### src/rtl/fios_job_scheduler.sv
// Round-robin front end for one shared FIOS Montgomery multiplier: grants a requester,
// starts the multiplier and turns its fetch/push strobes into operand/result RAM addresses.
module fios_job_scheduler #(
  parameter int s       = 8,
  parameter int NREQ    = 4,
  parameter int SLOT_W  = 4,
  parameter int ADDR_W  = 8,
  parameter int TIMEOUT = 4096
) (
  input  logic                     clock_i,
  input  logic                     reset_i,
  input  logic [NREQ-1:0]          req_i,
  input  logic [NREQ*SLOT_W-1:0]   req_slot_i,
  output logic [NREQ-1:0]          ack_o,
  output logic                     err_o,
  output logic                     busy_o,
  output logic                     mult_start_o,
  input  logic                     a_shift_i,
  input  logic                     b_fetch_i,
  input  logic                     p_fetch_i,
  input  logic                     res_push_i,
  input  logic                     done_i,
  output logic [ADDR_W-1:0]        a_addr_o,
  output logic [ADDR_W-1:0]        b_addr_o,
  output logic [ADDR_W-1:0]        p_addr_o,
  output logic [ADDR_W-1:0]        res_addr_o,
  output logic                     res_we_o
);

  localparam int IDX_W  = (NREQ > 1) ? $clog2(NREQ) : 1;
  localparam int WIDX_W = (s > 1) ? $clog2(s) : 1;
  localparam int CNT_W  = $clog2(s + 1);
  localparam int WD_W   = $clog2(TIMEOUT + 1);

  typedef enum logic [2:0] {
    ST_IDLE,
    ST_GRANT,
    ST_START,
    ST_RUN,
    ST_ACK
  } state_t;

  // state_q is the observable FSM state for external checkers.
  state_t state_q, state_d;

  logic [IDX_W-1:0]  rr_ptr_q;
  logic [IDX_W-1:0]  grant_idx_q;
  logic [SLOT_W-1:0] slot_q;
  logic [WIDX_W-1:0] a_idx_q, b_idx_q, p_idx_q;
  logic [CNT_W-1:0]  res_cnt_q;
  logic [WD_W-1:0]   wd_q;

  logic              pick_valid;
  logic [IDX_W-1:0]  pick_idx;
  logic [IDX_W-1:0]  cand;
  logic [SLOT_W-1:0] pick_slot;
  logic [IDX_W-1:0]  rr_next;
  logic [ADDR_W-1:0] base;
  logic [WIDX_W-1:0] a_nxt, b_nxt, p_nxt;
  logic              res_acc;
  logic [CNT_W-1:0]  res_cnt_eff;
  logic              wd_expire;

  // Requester handshake: req_i[k] is a level held until ack_o[k] pulses for one cycle;
  // the slot is sampled only in the IDLE cycle that grants k.
  always_comb begin
    pick_valid = 1'b0;
    pick_idx   = '0;
    cand       = '0;
    for (int i = NREQ - 1; i >= 0; i--) begin
      cand = IDX_W'((int'(rr_ptr_q) + i) % NREQ);
      if (req_i[cand]) begin
        pick_valid = 1'b1;
        pick_idx   = cand;
      end
    end
  end

  assign pick_slot = req_slot_i[int'(pick_idx)*SLOT_W +: SLOT_W];
  assign rr_next   = (pick_idx == IDX_W'(NREQ - 1)) ? '0 : pick_idx + IDX_W'(1);
  assign base      = ADDR_W'(slot_q) * ADDR_W'(s);

  assign a_nxt = (a_idx_q == WIDX_W'(s - 1)) ? a_idx_q : a_idx_q + WIDX_W'(1);
  assign b_nxt = (b_idx_q == WIDX_W'(s - 1)) ? '0 : b_idx_q + WIDX_W'(1);
  assign p_nxt = (p_idx_q == WIDX_W'(s - 1)) ? '0 : p_idx_q + WIDX_W'(1);

  // A push is accepted only while the result slot still has room.
  assign res_acc     = (state_q == ST_RUN) && res_push_i && (res_cnt_q < CNT_W'(s));
  assign res_cnt_eff = res_cnt_q + CNT_W'(res_acc);
  assign wd_expire   = (wd_q == WD_W'(TIMEOUT - 1));

  always_ff @(posedge clock_i or posedge reset_i) begin
    if (reset_i) state_q <= ST_IDLE;
    else         state_q <= state_d;
  end

  always_comb begin
    state_d      = state_q;
    mult_start_o = 1'b0;
    busy_o       = 1'b1;
    ack_o        = '0;
    res_we_o     = res_acc;
    case (state_q)
      ST_IDLE: begin
        busy_o = 1'b0;
        if (pick_valid) state_d = ST_GRANT;
      end
      ST_GRANT: state_d = ST_START;
      ST_START: begin
        mult_start_o = 1'b1;
        state_d      = ST_RUN;
      end
      ST_RUN: begin
        if (done_i || wd_expire) state_d = ST_ACK;
      end
      ST_ACK: begin
        ack_o   = NREQ'(1) << grant_idx_q;
        state_d = ST_IDLE;
      end
      default: state_d = ST_IDLE;
    endcase
  end

  always_ff @(posedge clock_i or posedge reset_i) begin
    if (reset_i) begin
      rr_ptr_q    <= '0;
      grant_idx_q <= '0;
      slot_q      <= '0;
      a_idx_q     <= '0;
      b_idx_q     <= '0;
      p_idx_q     <= '0;
      res_cnt_q   <= '0;
      wd_q        <= '0;
      err_o       <= 1'b0;
      a_addr_o    <= '0;
      b_addr_o    <= '0;
      p_addr_o    <= '0;
      res_addr_o  <= '0;
    end else begin
      case (state_q)
        ST_IDLE: begin
          if (pick_valid) begin
            grant_idx_q <= pick_idx;
            slot_q      <= pick_slot;
            rr_ptr_q    <= rr_next;
          end
        end
        ST_GRANT: begin
          a_idx_q    <= '0;
          b_idx_q    <= '0;
          p_idx_q    <= '0;
          res_cnt_q  <= '0;
          a_addr_o   <= base;
          b_addr_o   <= base;
          p_addr_o   <= base;
          res_addr_o <= base;
        end
        ST_START: wd_q <= '0;
        ST_RUN: begin
          wd_q <= wd_q + WD_W'(1);
          if (a_shift_i) begin
            a_idx_q  <= a_nxt;
            a_addr_o <= base + ADDR_W'(a_nxt);
          end
          if (b_fetch_i) begin
            b_idx_q  <= b_nxt;
            b_addr_o <= base + ADDR_W'(b_nxt);
          end
          if (p_fetch_i) begin
            p_idx_q  <= p_nxt;
            p_addr_o <= base + ADDR_W'(p_nxt);
          end
          // res_addr_o already points at the word being written; advance it afterwards.
          if (res_acc) begin
            res_cnt_q <= res_cnt_eff;
            if (res_cnt_eff < CNT_W'(s)) res_addr_o <= base + ADDR_W'(res_cnt_eff);
          end
          if (res_push_i && !res_acc) err_o <= 1'b1;
          if (done_i) begin
            if (res_cnt_eff != CNT_W'(s)) err_o <= 1'b1;
          end else if (wd_expire) begin
            err_o <= 1'b1;
          end
        end
        default: ;
      endcase
    end
  end

endmodule

### config.mk
export PLATFORM = ihp-sg13g2
export DESIGN_NAME = fios_job_scheduler
export DESIGN_NICKNAME = d
export VERILOG_FILES = /design/src/rtl/fios_job_scheduler.sv
export SDC_FILE = /design/constraint.sdc
export NUM_CORES = 1
export LEC_CHECK = 0
export BUFFER_PORTS_ARGS = -buffer_cell sg13g2_buf_4
export CAP_MARGIN = 20
export CORE_MARGIN = 20
export CORE_UTILIZATION = 59
export DETAILED_ROUTE_END_ITERATION = 10
export PLACE_DENSITY = 0.87
export SETUP_SLACK_MARGIN = 0.5
export SYNTH_ARGS = -nofsm -noshare
export SYNTH_HDL_FRONTEND = slang
export SYNTH_SLANG_ARGS = --single-unit
### constraint.sdc
create_clock -name clock_i -period 3.3 [get_ports clock_i]
set_input_delay 0.33 -clock clock_i [delete_from_list [all_inputs] [get_ports clock_i]]
set_output_delay 0.33 -clock clock_i [all_outputs]
set_load 0.03 [all_outputs]
### ihp-sg13g2_excerpts/config.mk
# Some lines of ihp-sg13g2/config.mk
# A value set with ?= is a default, which the design's own settings replace.
export DONT_USE_CELLS += \
sg13g2_lgcp_1 \
sg13g2_sighold \
sg13g2_slgcp_1 \
sg13g2_dfrbp_2
export IO_PLACER_V ?= Metal2
export IO_PLACER_H ?= Metal3
export MIN_ROUTING_LAYER    ?= Metal2
export MAX_ROUTING_LAYER    ?= Metal5
### ihp-sg13g2_excerpts/tech.lef
# Some lines of ihp-sg13g2/lef/sg13g2_tech.lef
LAYER Metal1
  TYPE ROUTING ;
  DIRECTION HORIZONTAL ;
  PITCH 0.42 ;
  WIDTH 0.16 ;
END Metal1
LAYER Metal2
  TYPE ROUTING ;
  DIRECTION VERTICAL ;
  PITCH 0.48 ;
  WIDTH 0.20 ;
END Metal2
LAYER Metal3
  TYPE ROUTING ;
  DIRECTION HORIZONTAL ;
  PITCH 0.42 ;
  WIDTH 0.20 ;
END Metal3
LAYER Metal4
  TYPE ROUTING ;
  DIRECTION VERTICAL ;
  PITCH 0.48 ;
  WIDTH 0.20 ;
END Metal4
LAYER Metal5
  TYPE ROUTING ;
  DIRECTION HORIZONTAL ;
  PITCH 0.42 ;
  WIDTH 0.20 ;
END Metal5
# Some lines of ihp-sg13g2/lef/sg13g2_stdcell.lef
SITE CoreSite
  CLASS CORE ;
  SIZE 0.48 BY 3.78 ;
END CoreSite
### ihp-sg13g2_excerpts/setRC.tcl
# Some lines of ihp-sg13g2/setRC.tcl
# kohm/um and pF/um, for estimates until the routed wires are extracted.
set_layer_rc -layer Metal2 -resistance 2.53519E-03 -capacitance 1.69121E-04
set_layer_rc -layer Metal3 -resistance 1.54329E-03 -capacitance 1.82832E-04
set_layer_rc -layer Metal4 -resistance 6.31424E-04 -capacitance 1.66454E-04
set_layer_rc -layer Metal5 -resistance 6.84051E-04 -capacitance 8.57431E-05
set_wire_rc -signal -resistance 2.07259E-03 -capacitance 1.73072E-04
set_wire_rc -clock -resistance 2.48603E-03 -capacitance 1.44812E-04
### ihp-sg13g2_excerpts/cells.lib
/* An excerpt, not the whole library; the values are those that the flow read. It holds, for a
   selection of cell families, the type with the most instances after synthesis of run 1. Some cells
   of the worst setup path after layout of run 1 are included. Delay tables are given for some arcs
   of that path, cut to the rows and columns near its slews and loads. Other cells, attributes and
   tables are omitted. */
/* ihp-sg13g2/lib/sg13g2_stdcell_typ_1p20V_25C.lib */
library (sg13g2_stdcell_typ_1p20V_25C) {
  delay_model : table_lookup;
  capacitive_load_unit (1,pf);
  leakage_power_unit : "1pW";
  time_unit : "1ns";
  voltage_unit : "1V";
  nom_temperature : 25;
  nom_voltage : 1.2;
  operating_conditions (sg13g2_stdcell_typ_1p20V_25C) {
    process : 1;
    temperature : 25;
    voltage : 1.2;
  }
  lu_table_template (TIMING_DELAY_7x7ds1) {
    variable_1 : input_net_transition;
    variable_2 : total_output_net_capacitance;
  }
  cell (sg13g2_buf_4) {
    area : 14.5152;
    pin (X) {
      direction : "output";
      function : "A";
      timing () {
        related_pin : "A";
        timing_sense : positive_unate;
        timing_type : combinational;
        cell_rise (TIMING_DELAY_7x7ds1) {
          index_1 ("0.0186, 0.0966, 0.174");
          index_2 ("0.001, 0.0936");
          values ( \
            "0.0708627, 0.146472", \
            "0.112562, 0.189354", \
            "0.142069, 0.221334" \
          );
        }
      }
    }
    pin (A) {
      direction : "input";
      capacitance : 0.00370215;
    }
  }
  cell (sg13g2_dfrbpq_1) {
    area : 48.9888;
    cell_leakage_power : 510.516;
    pin (Q) {
      direction : "output";
      function : "IQ";
      timing () {
        related_pin : "CLK";
        timing_sense : non_unate;
        timing_type : rising_edge;
        cell_rise (TIMING_DELAY_7x7ds1) {
          index_1 ("0.0186, 0.0966");
          index_2 ("0.0234, 0.039");
          values ( \
            "0.221556, 0.264872", \
            "0.259702, 0.303134" \
          );
        }
      }
    }
    pin (CLK) {
      direction : "input";
      capacitance : 0.00276968;
    }
    pin (D) {
      direction : "input";
      capacitance : 0.00141962;
    }
    pin (RESET_B) {
      direction : "input";
      capacitance : 0.00508666;
    }
    ff (IQ,IQN) {
      clear : "RESET_B'";
      clocked_on : "CLK";
      next_state : "D";
    }
  }
  cell (sg13g2_inv_1) {
    area : 5.4432;
    cell_leakage_power : 63.0032;
    pin (Y) {
      direction : "output";
      function : "!(A)";
      timing () {
        related_pin : "A";
        timing_sense : negative_unate;
        timing_type : combinational;
        cell_rise (TIMING_DELAY_7x7ds1) {
          index_1 ("0.0186, 0.0966, 0.174");
          index_2 ("0.001, 0.0234");
          values ( \
            "0.0205647, 0.0848969", \
            "0.0398334, 0.127379", \
            "0.0494593, 0.16103" \
          );
        }
      }
    }
    pin (A) {
      direction : "input";
      capacitance : 0.00286745;
    }
  }
  cell (sg13g2_nand2_1) {
    area : 7.2576;
    cell_leakage_power : 81.2456;
    pin (Y) {
      direction : "output";
      function : "!(A*B)";
    }
    pin (A) {
      direction : "input";
      capacitance : 0.00288593;
    }
    pin (B) {
      direction : "input";
      capacitance : 0.00297812;
    }
  }
  cell (sg13g2_nand3b_1) {
    area : 12.7008;
    pin (Y) {
      direction : "output";
      function : "!(!A_N*B*C)";
      timing () {
        related_pin : "C";
        timing_sense : negative_unate;
        timing_type : combinational;
        cell_fall (TIMING_DELAY_7x7ds1) {
          index_1 ("0.0966, 0.174");
          index_2 ("0.001, 0.0234, 0.039");
          values ( \
            "0.0852217, 0.226951, 0.320666", \
            "0.10193, 0.253028, 0.347963" \
          );
        }
      }
    }
    pin (A_N) {
      direction : "input";
      capacitance : 0.00222256;
    }
    pin (B) {
      direction : "input";
      capacitance : 0.00297309;
    }
    pin (C) {
      direction : "input";
      capacitance : 0.00298984;
    }
  }
  cell (sg13g2_o21ai_1) {
    area : 9.072;
    cell_leakage_power : 126.64;
    pin (Y) {
      direction : "output";
      function : "!((A1+A2)*B1)";
    }
    pin (A1) {
      direction : "input";
      capacitance : 0.00337155;
    }
    pin (A2) {
      direction : "input";
      capacitance : 0.0033406;
    }
    pin (B1) {
      direction : "input";
      capacitance : 0.00320963;
    }
  }
  cell (sg13g2_or2_1) {
    area : 9.072;
    pin (X) {
      direction : "output";
      function : "(A+B)";
      timing () {
        related_pin : "A";
        timing_sense : positive_unate;
        timing_type : combinational;
        cell_fall (TIMING_DELAY_7x7ds1) {
          index_1 ("0.0966, 0.174, 0.3294");
          index_2 ("0.0234, 0.039");
          values ( \
            "0.187558, 0.223618", \
            "0.209748, 0.246085", \
            "0.242905, 0.279786" \
          );
        }
      }
    }
    pin (A) {
      direction : "input";
      capacitance : 0.00246875;
    }
    pin (B) {
      direction : "input";
      capacitance : 0.00229712;
    }
  }
}
### Yosys cells after proc, flatten, opt, wreduce, memory -nomap -nowiden

Cells that the tools add are included.

| storage, ports and cells | value |
|---|---|
| input bits | 27 |
| ROM bits | 0 |
| register bits after elaboration | 70 |
| output and inout port bits | 40 |
| bits in latches | 0 |
| word-level logic and storage cells | 115 |
| memories | 0 |
| RAM bits | 0 |

| cells by class | value |
|---|---|
| shift-type cells | 2 |
| magnitude comparators | 6 |
| bitwise logic cells | 0 |
| multiply operators | 0 |
| reductions and logical operators | 15 |
| equality and inequality tests | 17 |
| div/mod/pow operators | 0 |
| multiplexer cells | 48 |
| $add $sub $neg | 13 |

Operator list:

| kind | count |
|---|---|
| 8-bit one-hot mux with 2 select lines | 4 |
| 8-bit 2-to-1 mux | 5 |
| 13-bit one-hot mux with 2 select lines | 1 |
| 7-bit by 3-bit adder with 8-bit output | 3 |
| 3-bit 2-to-1 mux | 8 |
| 3-bit one-hot mux with 2 select lines | 3 |
| 16-bit by 5-bit indexed part select with 4-bit output | 1 |
| 1-bit 2-to-1 mux | 14 |
| 13-bit by 1-bit adder with 13-bit output (second input constant) | 1 |
| 13-bit by 12-bit equality test with 1-bit output (second input constant) | 1 |
| 3-bit equality test (second input constant) | 4 |
| 2-bit by 3-bit < comparator with 1-bit output (second input constant) | 4 |
| 3-bit one-hot mux with 4 select lines | 1 |
| 2-bit AND reduction | 6 |
| 2-bit 2-to-1 mux | 5 |
| 2-bit != test (second input constant) | 5 |
| 3-bit by 1-bit adder with 3-bit output (second input constant) | 3 |
| 7-bit by 4-bit adder with 8-bit output | 1 |
| 1-bit binary-select mux with 2-bit select | 4 |
| 4-bit < comparator (second input constant) | 2 |
| 4-bit 2-to-1 mux | 2 |
| 4-bit one-hot mux with 2 select lines | 1 |
| 3-bit by 2-bit equality test with 1-bit output (second input constant) | 2 |
| 2-bit by 1-bit adder with 2-bit output (second input constant) | 2 |
| 13 further kinds | 18 |

### Logic depth before layout (Yosys ltp)

Gate-level depths: netlist of run 1.

| depth | value |
|---|---|
| depth after elaboration | 9 |
| mapped depth | 8 |
| mapped depth without buffers | 6 |

### Worst setup path before layout of run 1

No wires, ideal clock.

| timing path | value |
|---|---|
| kind | register to output |
| start | register state_q[1] |
| end | output mult_start_o |
| slack | 2082 ps |
| arrival time | 888 ps |
| path buffers | 3 |
| cell stages (with the launch flop) | 6 |
| data required time | 2970 ps |
| path through | dfrbpq_1 > buf_2 > nand2b_1 > buf_4 > buf_1 > nor2_1 |

| between the ends | value |
|---|---|
| longest elaborated chain between the ends | 2 |

RTL lines:

| what | RTL line | RTL |
|---|---|---|
| start: declaration | 44 | `state_t state_q, state_d;` |
| start signal: assignment | 94 | `else state_q <= state_d;` |
| 3-bit by 2-bit equality test with 1-bit output | 103 | `case (state_q)` |
| 1-bit 2-to-1 mux | 103 |  |
| end: declaration | 17 | `output logic mult_start_o,` |

Every way passes these cells.

### Worst setup path after layout of run 1

| timing path | value |
|---|---|
| start | register state_q[0] |
| end | output res_we_o |

| between the ends | value |
|---|---|
| longest elaborated chain between the ends | 3 |

RTL lines:

| what | RTL line | RTL |
|---|---|---|
| 3-bit by 2-bit equality test with 1-bit output | 88 | `assign res_acc = (state_q == ST_RUN) && res_push_i && (res_cnt_q < CNT_W'(s));` |
| 1-bit logical AND (2 in a row) | 88 |  |
| end: declaration | 27 | `output logic res_we_o` |

Every way passes these cells.

### Use of the excerpt's cells after synthesis of run 1

Cells by type:

| cell type | count | total area (sq um) |
|---|---|---|
| dfrbpq_1 | 58 | 2841.4 |
| o21ai_1 | 36 | 326.6 |
| nand2_1 | 24 | 174.2 |
| inv_1 | 23 | 125.2 |
| nand3b_1 | 2 | 25.4 |
| or2_1 | 2 | 18.1 |
| buf_4 | 1 | 14.5 |
| types not in the excerpt (24) | 176 | 1937.4 |
| total | 322 | 5462.7 |

### Worst setup path after layout of run 1, arc by arc

Loads are pin plus wire capacitance. Wire resistance can move a delay away from a plain table lookup.

| launch | value |
|---|---|
| kind | register to output |
| clock arrival at the launching flip-flop | 0.3240 ns |

Arcs:

| cell type | timing arc | transitions | input wire delay (ns) | input transition (ns) | load (pF) | cell delay (ns) |
|---|---|---|---|---|---|---|
| dfrbpq_1 | CLK->Q | rise->rise | 0.0000 | 0.0301 | 0.0314 | 0.2489 |
| nand3b_1 | C->Y | rise->fall | 0.0006 | 0.1328 | 0.0343 | 0.3050 |
| or2_1 | A->X | fall->fall | 0.0003 | 0.3012 | 0.0276 | 0.2464 |
| inv_1 | A->Y | fall->rise | 0.0006 | 0.1007 | 0.0210 | 0.1196 |
| buf_4 | A->X | rise->rise | 0.0001 | 0.1066 | 0.0346 | 0.1440 |

| end of the path | value |
|---|---|
| arrival time | 1.3901 ns |
| data required time | 2.9700 ns |
| slack | 1.5799 ns |

==> results of run 1 <==
## metrics by stage
stage / total power (uW) / std cells / utilization, % / cell area (um2) / hold slack, ns
floorplan: 2044 / 324 / - / 5478 / 0.2831
global placement: 2366 / 389 / 73.42 / 6394 / 0.2799
detailed placement: 2396 / 389 / 73.42 / 6394 / 0.2776
CTS: 2983 / 412 / 78.29 / 6819 / 0.1815
global route: 3110 / 412 / 78.29 / 6819 / 0.1697
finish: 2972 / 412 / 78.29 / 6819 / 0.1978
## state kept, by name, summed over array words and instances, names as in the netlist, 3 cells and up
signal,count
a_addr_o,5
b_addr_o,5
p_addr_o,5
res_addr_o,8
res_cnt_q,4
slot_q,4
state_q,3
wd_q,13
## power groups by stage
stage | clock (uW) | combinational [uW] | sequential (uW)
6_report | 576 | 943 | 1450
5_1_grt | 612 | 1020 | 1480
2_1_floorplan | 0 | 515 | 1530
3_5_place_dp | 0 | 937 | 1460
3_3_place_gp | 0 | 915 | 1450
4_1_cts | 580 | 949 | 1450
## worst max-delay path, delay by kind of cell, from the launching register on
| kind | cells | cell delay [ns] |
|---|---|---|
| and+or+nand+nor | 2 | 0.55 |
| buffers and inverters | 2 | 0.26 |
| DFF | 1 | 0.25 |
## cells in the mapped netlist
cell type	count	area [um2]
sg13g2_a221oi_1	5	72.58
sg13g2_nand2b_1	8	72.58
sg13g2_mux2_1	22	399.2
sg13g2_a22oi_1	11	119.3
sg13g2_nor3_1	11	99.79
sg13g2_nor2b_1	7	63.50
sg13g2_dfrbpq_1	58	2841
sg13g2_nor4_1	2	21.77
sg13g2_nor2_1	19	137.9
sg13g2_nand2_1	24	174.2
sg13g2_and4_1	1	14.52
sg13g2_or3_1	2	25.40
sg13g2_nand4_1	20	217.7
sg13g2_a21o_1	13	165.1
sg13g2_buf_2	3	27.22
sg13g2_nor3_2	1	16.33
sg13g2_buf_4	1	14.52
sg13g2_nor4_2	1	21.77
sg13g2_nand3b_1	2	25.40
sg13g2_xnor2_1	2	29.03
sg13g2_o21ai_1	36	326.6
sg13g2_or2_1	2	18.14
sg13g2_tielo	1	7.258
sg13g2_nand3_1	10	90.72
sg13g2_nor2_2	3	32.66
sg13g2_buf_1	11	79.83
sg13g2_and3_1	1	12.70
sg13g2_a21oi_1	17	154.2
sg13g2_inv_1	23	125.2
sg13g2_or4_1	2	29.03
sg13g2_and2_1	3	27.22
## kinds of logic after synthesis
kind of cell	share of synthesized area [%]
other	0.1329
AOI/OAI and AO/OA	15.34
DFF	52.01
xor gates and xnor gates	0.5314
and+or+nand+nor	20.16
muxes	7.307
buffers and inverters	4.517
## final cells by class
type	count	share of cell area (%)
tie cells	3	0.3193
multi-input cells	225	34.73
repair buffers	80	15.22
clock buffers	17	5.748
inverters	23	1.836
flip-flops and latches	58	41.67
clock inverters	6	0.4790
## path summary, 6_finish.rpt
| check | end | cells past startpoint |
|---|---|---|
| worst min register to register | err_o | 1 |
| worst max register to register | res_addr_o[3] | 5 |
| worst min-delay path | a_addr_o[2] | 3 |
| worst max-delay path | res_we_o | 4 |
| min in group asynchronous | b_idx_q[0] | 2 |
| max in group asynchronous | res_addr_o[0] | 6 |
## routing by layer
metal | vias to the layer above | global-route usage (%) | part of all wire (%)
Metal5 | - | 0 | 0
Metal3 | 81 | 12.61 | 43
Metal2 | 1221 | 22.36 | 54
Metal4 | 0 | 0 | 3.2
Metal1 | 1368 | - | -
==> results.ini, run 1 <==
[setup_path]
reg2reg_slack_ns = 1.78
type_of_origin_of_the_critical_path = flip-flop
critPathCaptureType = output pin
crit_type = reg2out
path_cells = nand3b_1, or2_1, inv_1, buf_4
cp.arrival_ns = 1.39
worstPathRequired_ns = 2.97
critical_path.max_stage_delay_ns = 0.30
r2r_start = state_q[0]
largest_fanout_on_the_critical_path = 7
crit_path_start = state_q[0]
worst_path_max_delay_cell = sg13g2_nand3b_1

[layout]
ff_latch_area_um2 = 2841
multi_input_area_um2 = 2368
fillers = 337
final_cell_mix = sg13g2_buf_4, sg13g2_dfrbpq_1, sg13g2_o21ai_1, sg13g2_inv_1, sg13g2_nand2_1
flow.area_growth_from_synthesis_pct = 24.81
post_route_cells_drive_above_1_share_pct = 20.63
layout.cells.most_common = sg13g2_buf_4
finalNetCount = 435
n_antenna_cell = 0

[routing]
metal3RoutedLength_mm = 4.694
post_route_metal2_wirelength_mm = 5.849
via_count_of_the_routed_design = 2670
drt_drc_violations_left = 0
viasPerCell = 6.481
detail_route.iter0.violations = 210
metal4_wirelength_um = 345
wl_per_cell_um = 26.43
routed_wirelength_mm = 10.89
final_antenna_net_count = 0
drt_pass1_iterations = 4

[cts]
cts-root-buf = sg13g2_buf_4
holdBufCountCts = 0
cts_tree = built
clkLatencyLatePin_ns = 0.33
cts.sinks = 58
numCtsBuffers = 17
postCtsSetupRepairBufs = 0
ctsLongestPathBuffers = 2
post_cts.resized_instances = 0
cts.clk_slew.worst_paths_ns = 0.03
htreeDepth = 4

[yosys]
synth-seq-area-share_pct = 52.01
post_synthesis_cell_type_count = 31
synth_warnings = 1
synth.ff_latch_count = 58
synthesis.area_um2 = 5463
synth.avg_cell_area_um2 = 16.97
syn-instance-count = 322

[sta]
slew_viol_final = 0
worst_slew_pin_slew_ns = 0.4364
final-setup-viol-count = 0
max_slew_margin_pct = 82.60
setup_total_negative_slack_ns = 0
layout_min_cycle_time_ns = 1.720
max_clock_freq_mhz = 581.3
setup_repair_after_global_routing_missed_its_margin = false
fin_ws_ns = 1.580
drv_fanout = 1
timing.final.crit_share_pct = 52.13
hold_viol = 0
timing.clock.skew_ns = 0.004940

[power]
netSwitchingPower_uw = 894.2
power.density_nw_per_um2 = 435.8
switching_share_pct = 30.09
static-leakage-power_uw = 0.1746
intPower_uw = 2077
comb_power_share_pct = 31.7
pwr-share-clk_pct = 19.4
ir_worst_vdd_v = 0.004125
power.sequential.fraction_pct = 48.9

[die]
row_count = 24
core-area_um2 = 8709
num_io_pins = 67
dieWidth_um = 136.2
die_area_um2 = 18560
taps = 0
chipHeight_um = 136.2
initial_core_util_pct = 62.73

[grt]
grt_usage_pct = 8.445
grt_max_degree = 17
gr-total-overflow = 0
via_count_of_the_first_global_routing_pass = 2588
initial_antenna_violation_count = 0
grt_pass1_wl_mm = 16.90

[status]
outcome = finished with violations
violations = max-fanout violations

[place]
io_buffers = 63
final_weighted_congestion_in_routability_driven_placement = 0.5595
dp_slack_ns = 1.791
dp.final_hpwl_mm = 8.408

[hold_path]
min-delay-path-class = in2reg
hold_path.startpoint = a_shift_i

[job]
cap_viol_max_count = 0

Note: power is estimated with default switching activity, not from simulation.
==> run 2: changes to the inputs <==
Settings changed: ABC_AREA set to 1, CORE_UTILIZATION 59 to 55, PLACE_DENSITY 0.87 to 0.82.
Clock period 3.3 ns to 1.7 ns, I/O delays scaled along.
==> run 2 against run 1 <==
  * Global-route usage increased by 0.40 points
  * Synthesized cell count increased by 13%
  * Clock power increased by 110%
  * Synthesized area decreased by 3.6%
  * Core utilization increased by 5.6 points
  * The run still ends with max-fanout violations unresolved
  * Largest power group is now combinational cells
==> results.ini, run 2 <==
[grt]
initial_antenna_violation_count = 0  ; unchanged
grt_usage_pct = 8.842  ; +0.40 points
via_count_of_the_first_global_routing_pass = 2939  ; +14%
grt_max_degree = 17  ; unchanged
grt_pass1_wl_mm = 18.73  ; +11%
gr-total-overflow = 0  ; unchanged

[place]
place_inst = 440  ; +13%
dp.final_hpwl_mm = 8.314  ; -1.1%
io_buffers = 63  ; unchanged
final_weighted_congestion_in_routability_driven_placement = 0.5705  ; +2.0%

[yosys]
most_used_flip_flop_cell_after_synthesis = sg13g2_dfrbpq_1
yosys.area.top_type = sg13g2_dfrbpq_1
syn-instance-count = 363  ; +13%
synth-seq-area-share_pct = 53.96  ; +2.0 points
post_synthesis_cell_type_count = 23  ; -26%
netlist.area_leader.share_pct = 53.96  ; +2.0 points
synth_area_leaders = sg13g2_dfrbpq_1, sg13g2_nand2_1, sg13g2_o21ai_1
synth.ff_latch_count = 58  ; unchanged
synth.cells.most_frequent = sg13g2_nand2_1, sg13g2_dfrbpq_1, sg13g2_inv_1
synthesis.area_um2 = 5265  ; -3.6%
synthMostInstantiatedCell = sg13g2_nand2_1
synth.avg_cell_area_um2 = 14.51  ; -15%
synth_warnings = 1  ; unchanged

[setup_path]
critPathMostFrequentCell = sg13g2_buf_1
worstPathRequired_ns = 1.89  ; -1.08 ns
crit_type = reg2reg
worstReg2RegEnd = wd_q[4]
cp.arrival_ns = 1.64  ; +0.25 ns
top_family_by_delay_on_critical_path = buffers and inverters
r2r_start = wd_q[0]
critical_path_cell_count = 15  ; +11
critical_path.max_stage_delay_ns = 0.20  ; -0.10 ns
crit_buf_inv = 10  ; +8
timing.reg2reg.worst_path_depth = 15  ; +10
crit_path_end = wd_q[4]
critPathCaptureType = flip-flop
worst_path_max_delay_cell = sg13g2_dfrbpq_2
largest_fanout_on_the_critical_path = 3  ; -4
crit_path_start = wd_q[0]
reg2reg_slack_ns = 0.26  ; -1.52 ns
type_of_origin_of_the_critical_path = flip-flop
path_cells = nand3_1, buf_1, buf_1, buf_1, buf_1, buf_1, buf_1, buf_1, buf_2, buf_8, nor2_2, inv_2, nand2_2, nand3_1, o21ai_1

[power]
intPower_uw = 4430  ; +110%
power.sequential.fraction_pct = 40.6  ; -8.3 points
ir_worst_vdd_v = 0.01358  ; +230%
switching_share_pct = 33.40  ; +3.3 points
power.density_nw_per_um2 = 861.3  ; +98%
pwr-share-clk_pct = 18.0  ; -1.4 points
static-leakage-power_uw = 0.1672  ; -4.2%
netSwitchingPower_uw = 2222  ; +150%
comb_power_share_pct = 41.3  ; +9.6 points

[layout]
finalNetCount = 557  ; +28%
n_antenna_cell = 0  ; unchanged
largest_register = wd_q
layout.cells.most_common = sg13g2_buf_1
final_cell_mix = sg13g2_buf_1, sg13g2_buf_4, sg13g2_dfrbpq_1, sg13g2_inv_1, sg13g2_nand2_1
fin_cells = 542  ; +32%
largest_reg_flops = 13  ; unchanged
ff_latch_area_um2 = 2856  ; +0.51%
fillers = 331  ; -1.8%
multi_input_area_um2 = 2248  ; -5.1%
reg_top3 = wd_q x13, res_addr_o x8
flow.area_growth_from_synthesis_pct = 46.69
post_route_cells_drive_above_1_share_pct = 33.58  ; +13 points

[routing]
post_route_metal2_wirelength_mm = 7.403  ; +27%
detail_route.iter0.violations = 240  ; +14%
routed_wirelength_mm = 13.31  ; +22%
metal4_wirelength_um = 737  ; +110%
final_antenna_net_count = 0  ; unchanged
viasPerCell = 5.771  ; -11%
metal3RoutedLength_mm = 5.170  ; +10%
drt_pass1_iterations = 4  ; unchanged
via_count_of_the_routed_design = 3128  ; +17%
drt_drc_violations_left = 0  ; unchanged
wl_per_cell_um = 24.56  ; -7.1%

[status]
violations = max-fanout violations
outcome = finished with violations

[die]
initial_core_util_pct = 57.18  ; -5.5 points
row_count = 25  ; +4.2%
num_io_pins = 67  ; unchanged
chipHeight_um = 137.8  ; +1.2%
core-area_um2 = 9208  ; +5.7%
die_area_um2 = 19000  ; +2.4%
dieWidth_um = 137.8  ; +1.2%
taps = 0  ; unchanged

[sta]
layout_min_cycle_time_ns = 1.444
hold_viol = 0  ; unchanged
drv_fanout = 1  ; unchanged
timing.clock.skew_ns = 0.005371  ; +0.0004305 ns
setup_total_negative_slack_ns = 0  ; unchanged
setup_repair_after_global_routing_missed_its_margin = true
final-setup-viol-count = 0  ; unchanged
worst_slew_pin_slew_ns = 0.2499  ; -0.1865 ns
slew_viol_final = 0  ; unchanged
max_slew_margin_pct = 90.03  ; +7.4 points
timing.final.crit_share_pct = 84.94
max_clock_freq_mhz = 692.5

[cts]
cts-root-buf = sg13g2_buf_4
htreeDepth = 4  ; unchanged
cts.clk_slew.worst_paths_ns = 0.03  ; about the same
cts_tree = built
ctsLongestPathBuffers = 2  ; unchanged
clkLatencyLatePin_ns = 0.33  ; about the same
numCtsBuffers = 17  ; unchanged
cts.sinks = 58  ; unchanged
holdBufCountCts = 0  ; unchanged

[job]
cap_viol_max_count = 0  ; unchanged

[hold_path]
min-delay-path-class = in2reg

run 2: area by class of cell:
cell class	count	share of cell area, %
multi-input combinational	241	29.10
inverter	53	4.275
tie	3	0.2819
clock buffer	25	5.826
timing repair buffer	156	23.11
sequential	58	36.97
clock inverter	6	0.4228
run 2: worst register-to-register path, delay by kind of cell, from the launching register on:
family / cells / stage delay [ns]
flip-flops: 1 / 0.20
buffers and inverters: 10 / 0.73
AO/OA/AOI/OAI: 1 / 0.06
AND/OR/NAND/NOR: 4 / 0.33
run 2: logic make-up (layout without fill, tap and decap cells):
kind of cell,Yosys count,after routing,share of synthesized area (%)
AO/OA/AOI/OAI,58,58,10.13
buffers and inverters,63,240,6.995
AND/OR/NAND/NOR,179,179,27.67
XOR/XNOR,4,4,1.103
flip-flops,58,58,53.96
other,1,3,0.1378
run 2: routing by layer:
layer / up-vias / global-route usage [%] / part of all wire, %
Metal2: 1446 / 24.28 / 56
Metal1: 1556 / - / -
Metal3: 126 / 12.34 / 39
Metal5: - / 0 / 0
Metal4: 0 / 0.3188 / 5.5
run 2: worst min path at each step:
stage / start / endpoint / slack [ns] / cells after the start
2_1_floorplan: grant_idx_q[0] / grant_idx_q[0] / 0.28 / 2
3_3_place_gp: res_addr_o[7] / res_addr_o[7] / 0.27 / 1
3_5_place_dp: res_addr_o[7] / res_addr_o[7] / 0.27 / 1
4_1_cts: b_fetch_i / b_idx_q[0] / 0.03 / 3
5_1_grt: b_fetch_i / b_idx_q[0] / 0.01 / 3
6_report: b_fetch_i / b_idx_q[0] / 0.03 / 3
run 2: repair_timing:
item                                    4_1_cts  5_1_grt
setup buffers                                48       23
endpoints found under the setup margin       35       45
pin swaps                                    24       35
resized for setup                            37       64
run 2: power groups by stage:
stage / logic [uW] / registers, uW / clock network (uW)
after floorplan: 1130 / 2890 / 0
after global routing: 2980 / 2730 / 1270
after CTS: 2380 / 2680 / 1190
final: 2750 / 2700 / 1200
after detailed placement: 2050 / 2690 / 0
after global placement: 1970 / 2680 / 0
run 2: metrics by stage:
stage          power (uW)  hold slack [ns]  area (um2)  util, %  setup slack (ns)
2_1_floorplan        4022           0.2816        5320        -            0.4110
3_3_place_gp         4650           0.2695        6291    68.32            0.2668
3_5_place_dp         4741           0.2711        6291    68.32            0.1658
4_1_cts              6260          0.02995        7287    79.13            0.4344
5_1_grt              6975          0.01304        7724    83.88            0.1213
6_report             6653          0.02545        7724    83.88            0.2560
==> run 3: changes to the inputs <==
Clock period 1.7 ns to 1.5 ns, I/O delays scaled along.
==> run 3 against run 2 <==
  * The flow still finishes with violations (max-fanout violations)
  * Clock-buffer cell count increased by 1
  * Sequential cell count unchanged
  * Critical path depth decreased by 1
  * Die area unchanged
  * Combinational power increased by 44%
  * Register-to-register slack got worse by 0.20 ns
  * Clock power increased by 17%
  * Largest cell class unchanged
==> results.ini, run 3 (same netlist as run 2, synthesis figures left out) <==
[sta]
setup_total_negative_slack_ns = 0  ; unchanged
max_slew_margin_pct = 89.63  ; -0.41 points
hold_viol = 0  ; unchanged
timing.final.crit_share_pct = 96.22  ; +11 points
timing.clock.skew_ns = 0.01017  ; +0.004799 ns
drv_fanout = 1  ; unchanged
worst_slew_pin_slew_ns = 0.2601  ; +0.01023 ns
fin_ws_ns = 0.05666  ; -0.1993 ns
layout_min_cycle_time_ns = 1.443  ; -0.0006623 ns
slew_viol_final = 0  ; unchanged
setup_repair_after_global_routing_missed_its_margin = true
final-setup-viol-count = 0  ; unchanged
max_clock_freq_mhz = 692.8  ; about the same

[grt]
grt_pass1_wl_mm = 20.25  ; +8.1%
gr-total-overflow = 0  ; unchanged
via_count_of_the_first_global_routing_pass = 3081  ; +4.8%
grt_max_degree = 17  ; unchanged
grt_usage_pct = 9.549  ; +0.71 points
initial_antenna_violation_count = 0  ; unchanged

[hold_path]
worst_hold_path.num_cells = 3  ; unchanged
worst_hold_path.endpoint = a_addr_o[2]
min-delay-path-class = in2reg
hold_path.startpoint = a_shift_i

[power]
static-leakage-power_uw = 0.1599  ; -4.4%
power.density_nw_per_um2 = 1036  ; +20%
ir_worst_vdd_v = 0.01039  ; -24%
power.total_uw = 8460  ; +27%

[job]
cap_viol_max_count = 0  ; unchanged

[setup_path]
worstReg2RegEnd = res_addr_o[2]
r2r_start = state_q[2]
largest_fanout_on_the_critical_path = 8  ; +5
cp.arrival_ns = 1.63  ; about the same
type_of_origin_of_the_critical_path = flip-flop
critPathCaptureType = flip-flop
worstPathRequired_ns = 1.69  ; -0.20 ns
reg2reg_slack_ns = 0.06  ; -0.20 ns
timing.reg2reg.worst_path_depth = 14  ; -1
crit_type = reg2reg

[routing]
metal4_wirelength_mm = 2.226  ; +200%
final_antenna_net_count = 0  ; unchanged
drt_drc_violations_left = 0  ; unchanged
post_route_metal2_wirelength_mm = 8.647  ; +17%
via_count_of_the_routed_design = 3635  ; +16%
wl_per_cell_um = 30.92  ; +26%
drt_pass1_iterations = 5  ; +1
routed_wirelength_mm = 17.35  ; +30%
viasPerCell = 6.480  ; +12%
detail_route.iter0.violations = 459  ; +91%
metal3RoutedLength_mm = 6.404  ; +24%

[die]
taps = 0  ; unchanged
die_area_um2 = 19000  ; unchanged
initial_core_util_pct = 57.18  ; unchanged
row_count = 25  ; unchanged
core-area_um2 = 9208  ; unchanged
chipHeight_um = 137.8  ; unchanged
num_io_pins = 67  ; unchanged
dieWidth_um = 137.8  ; unchanged

[cts]
cts.sinks = 58  ; unchanged
cts_tree = built
cts-root-buf = sg13g2_buf_4
htreeDepth = 4  ; unchanged
clkLatencyLatePin_ns = 0.33  ; about the same
cts.clk_slew.worst_paths_ns = 0.04  ; about the same
ctsLongestPathBuffers = 2  ; unchanged
numCtsBuffers = 17  ; unchanged

[layout]
final_cell_mix = sg13g2_buf_1, sg13g2_buf_4, sg13g2_dfrbpq_1, sg13g2_inv_1
fillers = 239  ; -28%
multi_input_area_um2 = 2368  ; +5.3%
flow.area_growth_from_synthesis_pct = 55.13
layout.cells.most_common = sg13g2_buf_1
n_antenna_cell = 0  ; unchanged
finalNetCount = 575  ; +3.2%
post_route_cells_drive_above_1_share_pct = 39.57  ; +6.0 points
ff_latch_area_um2 = 2852  ; -0.13%
largest_reg_flops = 13  ; unchanged
reg_top3 = wd_q x13, res_addr_o x8
largest_register = wd_q

[status]
violations = max-fanout violations
outcome = finished with violations

[place]
dp.final_hpwl_mm = 8.241  ; -0.88%
dp_slack_ns = 0.03812  ; -0.1276 ns
io_buffers = 63  ; unchanged
final_weighted_congestion_in_routability_driven_placement = 0.5660  ; -0.79%

-- run 3: area by class of cell --
class	instances	share of cell area, %
tie	3	0.2665
timing repair buffer	174	25.68
multi-input combinational	241	28.99
inverter	53	4.154
clock inverter	6	0.3998
sequential	58	34.92
clock buffer	26	5.598
-- run 3: repair_timing --
action                                  4_1_cts  5_1_grt
endpoints found under the setup margin       49       63
hold buffers                                  0        1
resized for setup                            55       80
setup buffers                                50       34
hold endpoints to repair                      0        1
pin swaps                                    33       37
cloned                                        0        0
-- run 3: worst max path at each step --
stage / endpoint / slack (ns) / startpoint / cells past startpoint
after CTS: state_q[2] / 0.21 / wd_q[2] / 8
after global placement: slot_q[3] / 0.16 / rr_ptr_q[0] / 12
after detailed placement: slot_q[0] / 0.04 / rr_ptr_q[0] / 11
after floorplan: res_addr_o[6] / 0.21 / state_q[2] / 12
final: res_addr_o[2] / 0.06 / state_q[2] / 14
after global routing: slot_q[0] / 0.0008 / rr_ptr_q[0] / 12
-- run 3: stage by stage --
stage          cells  hold slack [ns]  instance area, um2  utilization [%]
3_5_place_dp     444           0.2728                6389            69.38
5_1_grt          561          0.08549                8168            88.71
4_1_cts          526         0.003097                7532            81.79
2_1_floorplan    365           0.2691                5371                -
6_report         561          0.06816                8168            88.71
3_3_place_gp     444           0.2699                6389            69.38
-- run 3: layer usage --
metal | vias to the layer above | global-route usage, % | part of all wire [%]
Metal5 | - | 0 | 0.39
Metal4 | 19 | 0.5395 | 13
Metal3 | 320 | 13.04 | 37
Metal2 | 1702 | 26.41 | 50
Metal1 | 1594 | - | -
-- run 3: worst max-delay path, cell delays in order (launching register included) --
cell             delay, ns
sg13g2_dfrbpq_2       0.19
sg13g2_inv_2          0.04
sg13g2_nand2_2        0.08
sg13g2_nor2_2         0.10
sg13g2_buf_1          0.10
sg13g2_buf_1          0.07
sg13g2_buf_2          0.07
sg13g2_buf_8          0.07
sg13g2_buf_2          0.08
sg13g2_buf_8          0.09
sg13g2_nand2_2        0.05
sg13g2_nand2_2        0.10
sg13g2_buf_8          0.11
sg13g2_inv_8          0.03
sg13g2_o21ai_1        0.11
-- run 3: power breakdown --
group	total, uW	internal [uW]	switching [uW]
Clock	1400	882	522
Combinational	3950	1740	2210
Sequential	3100	2830	278
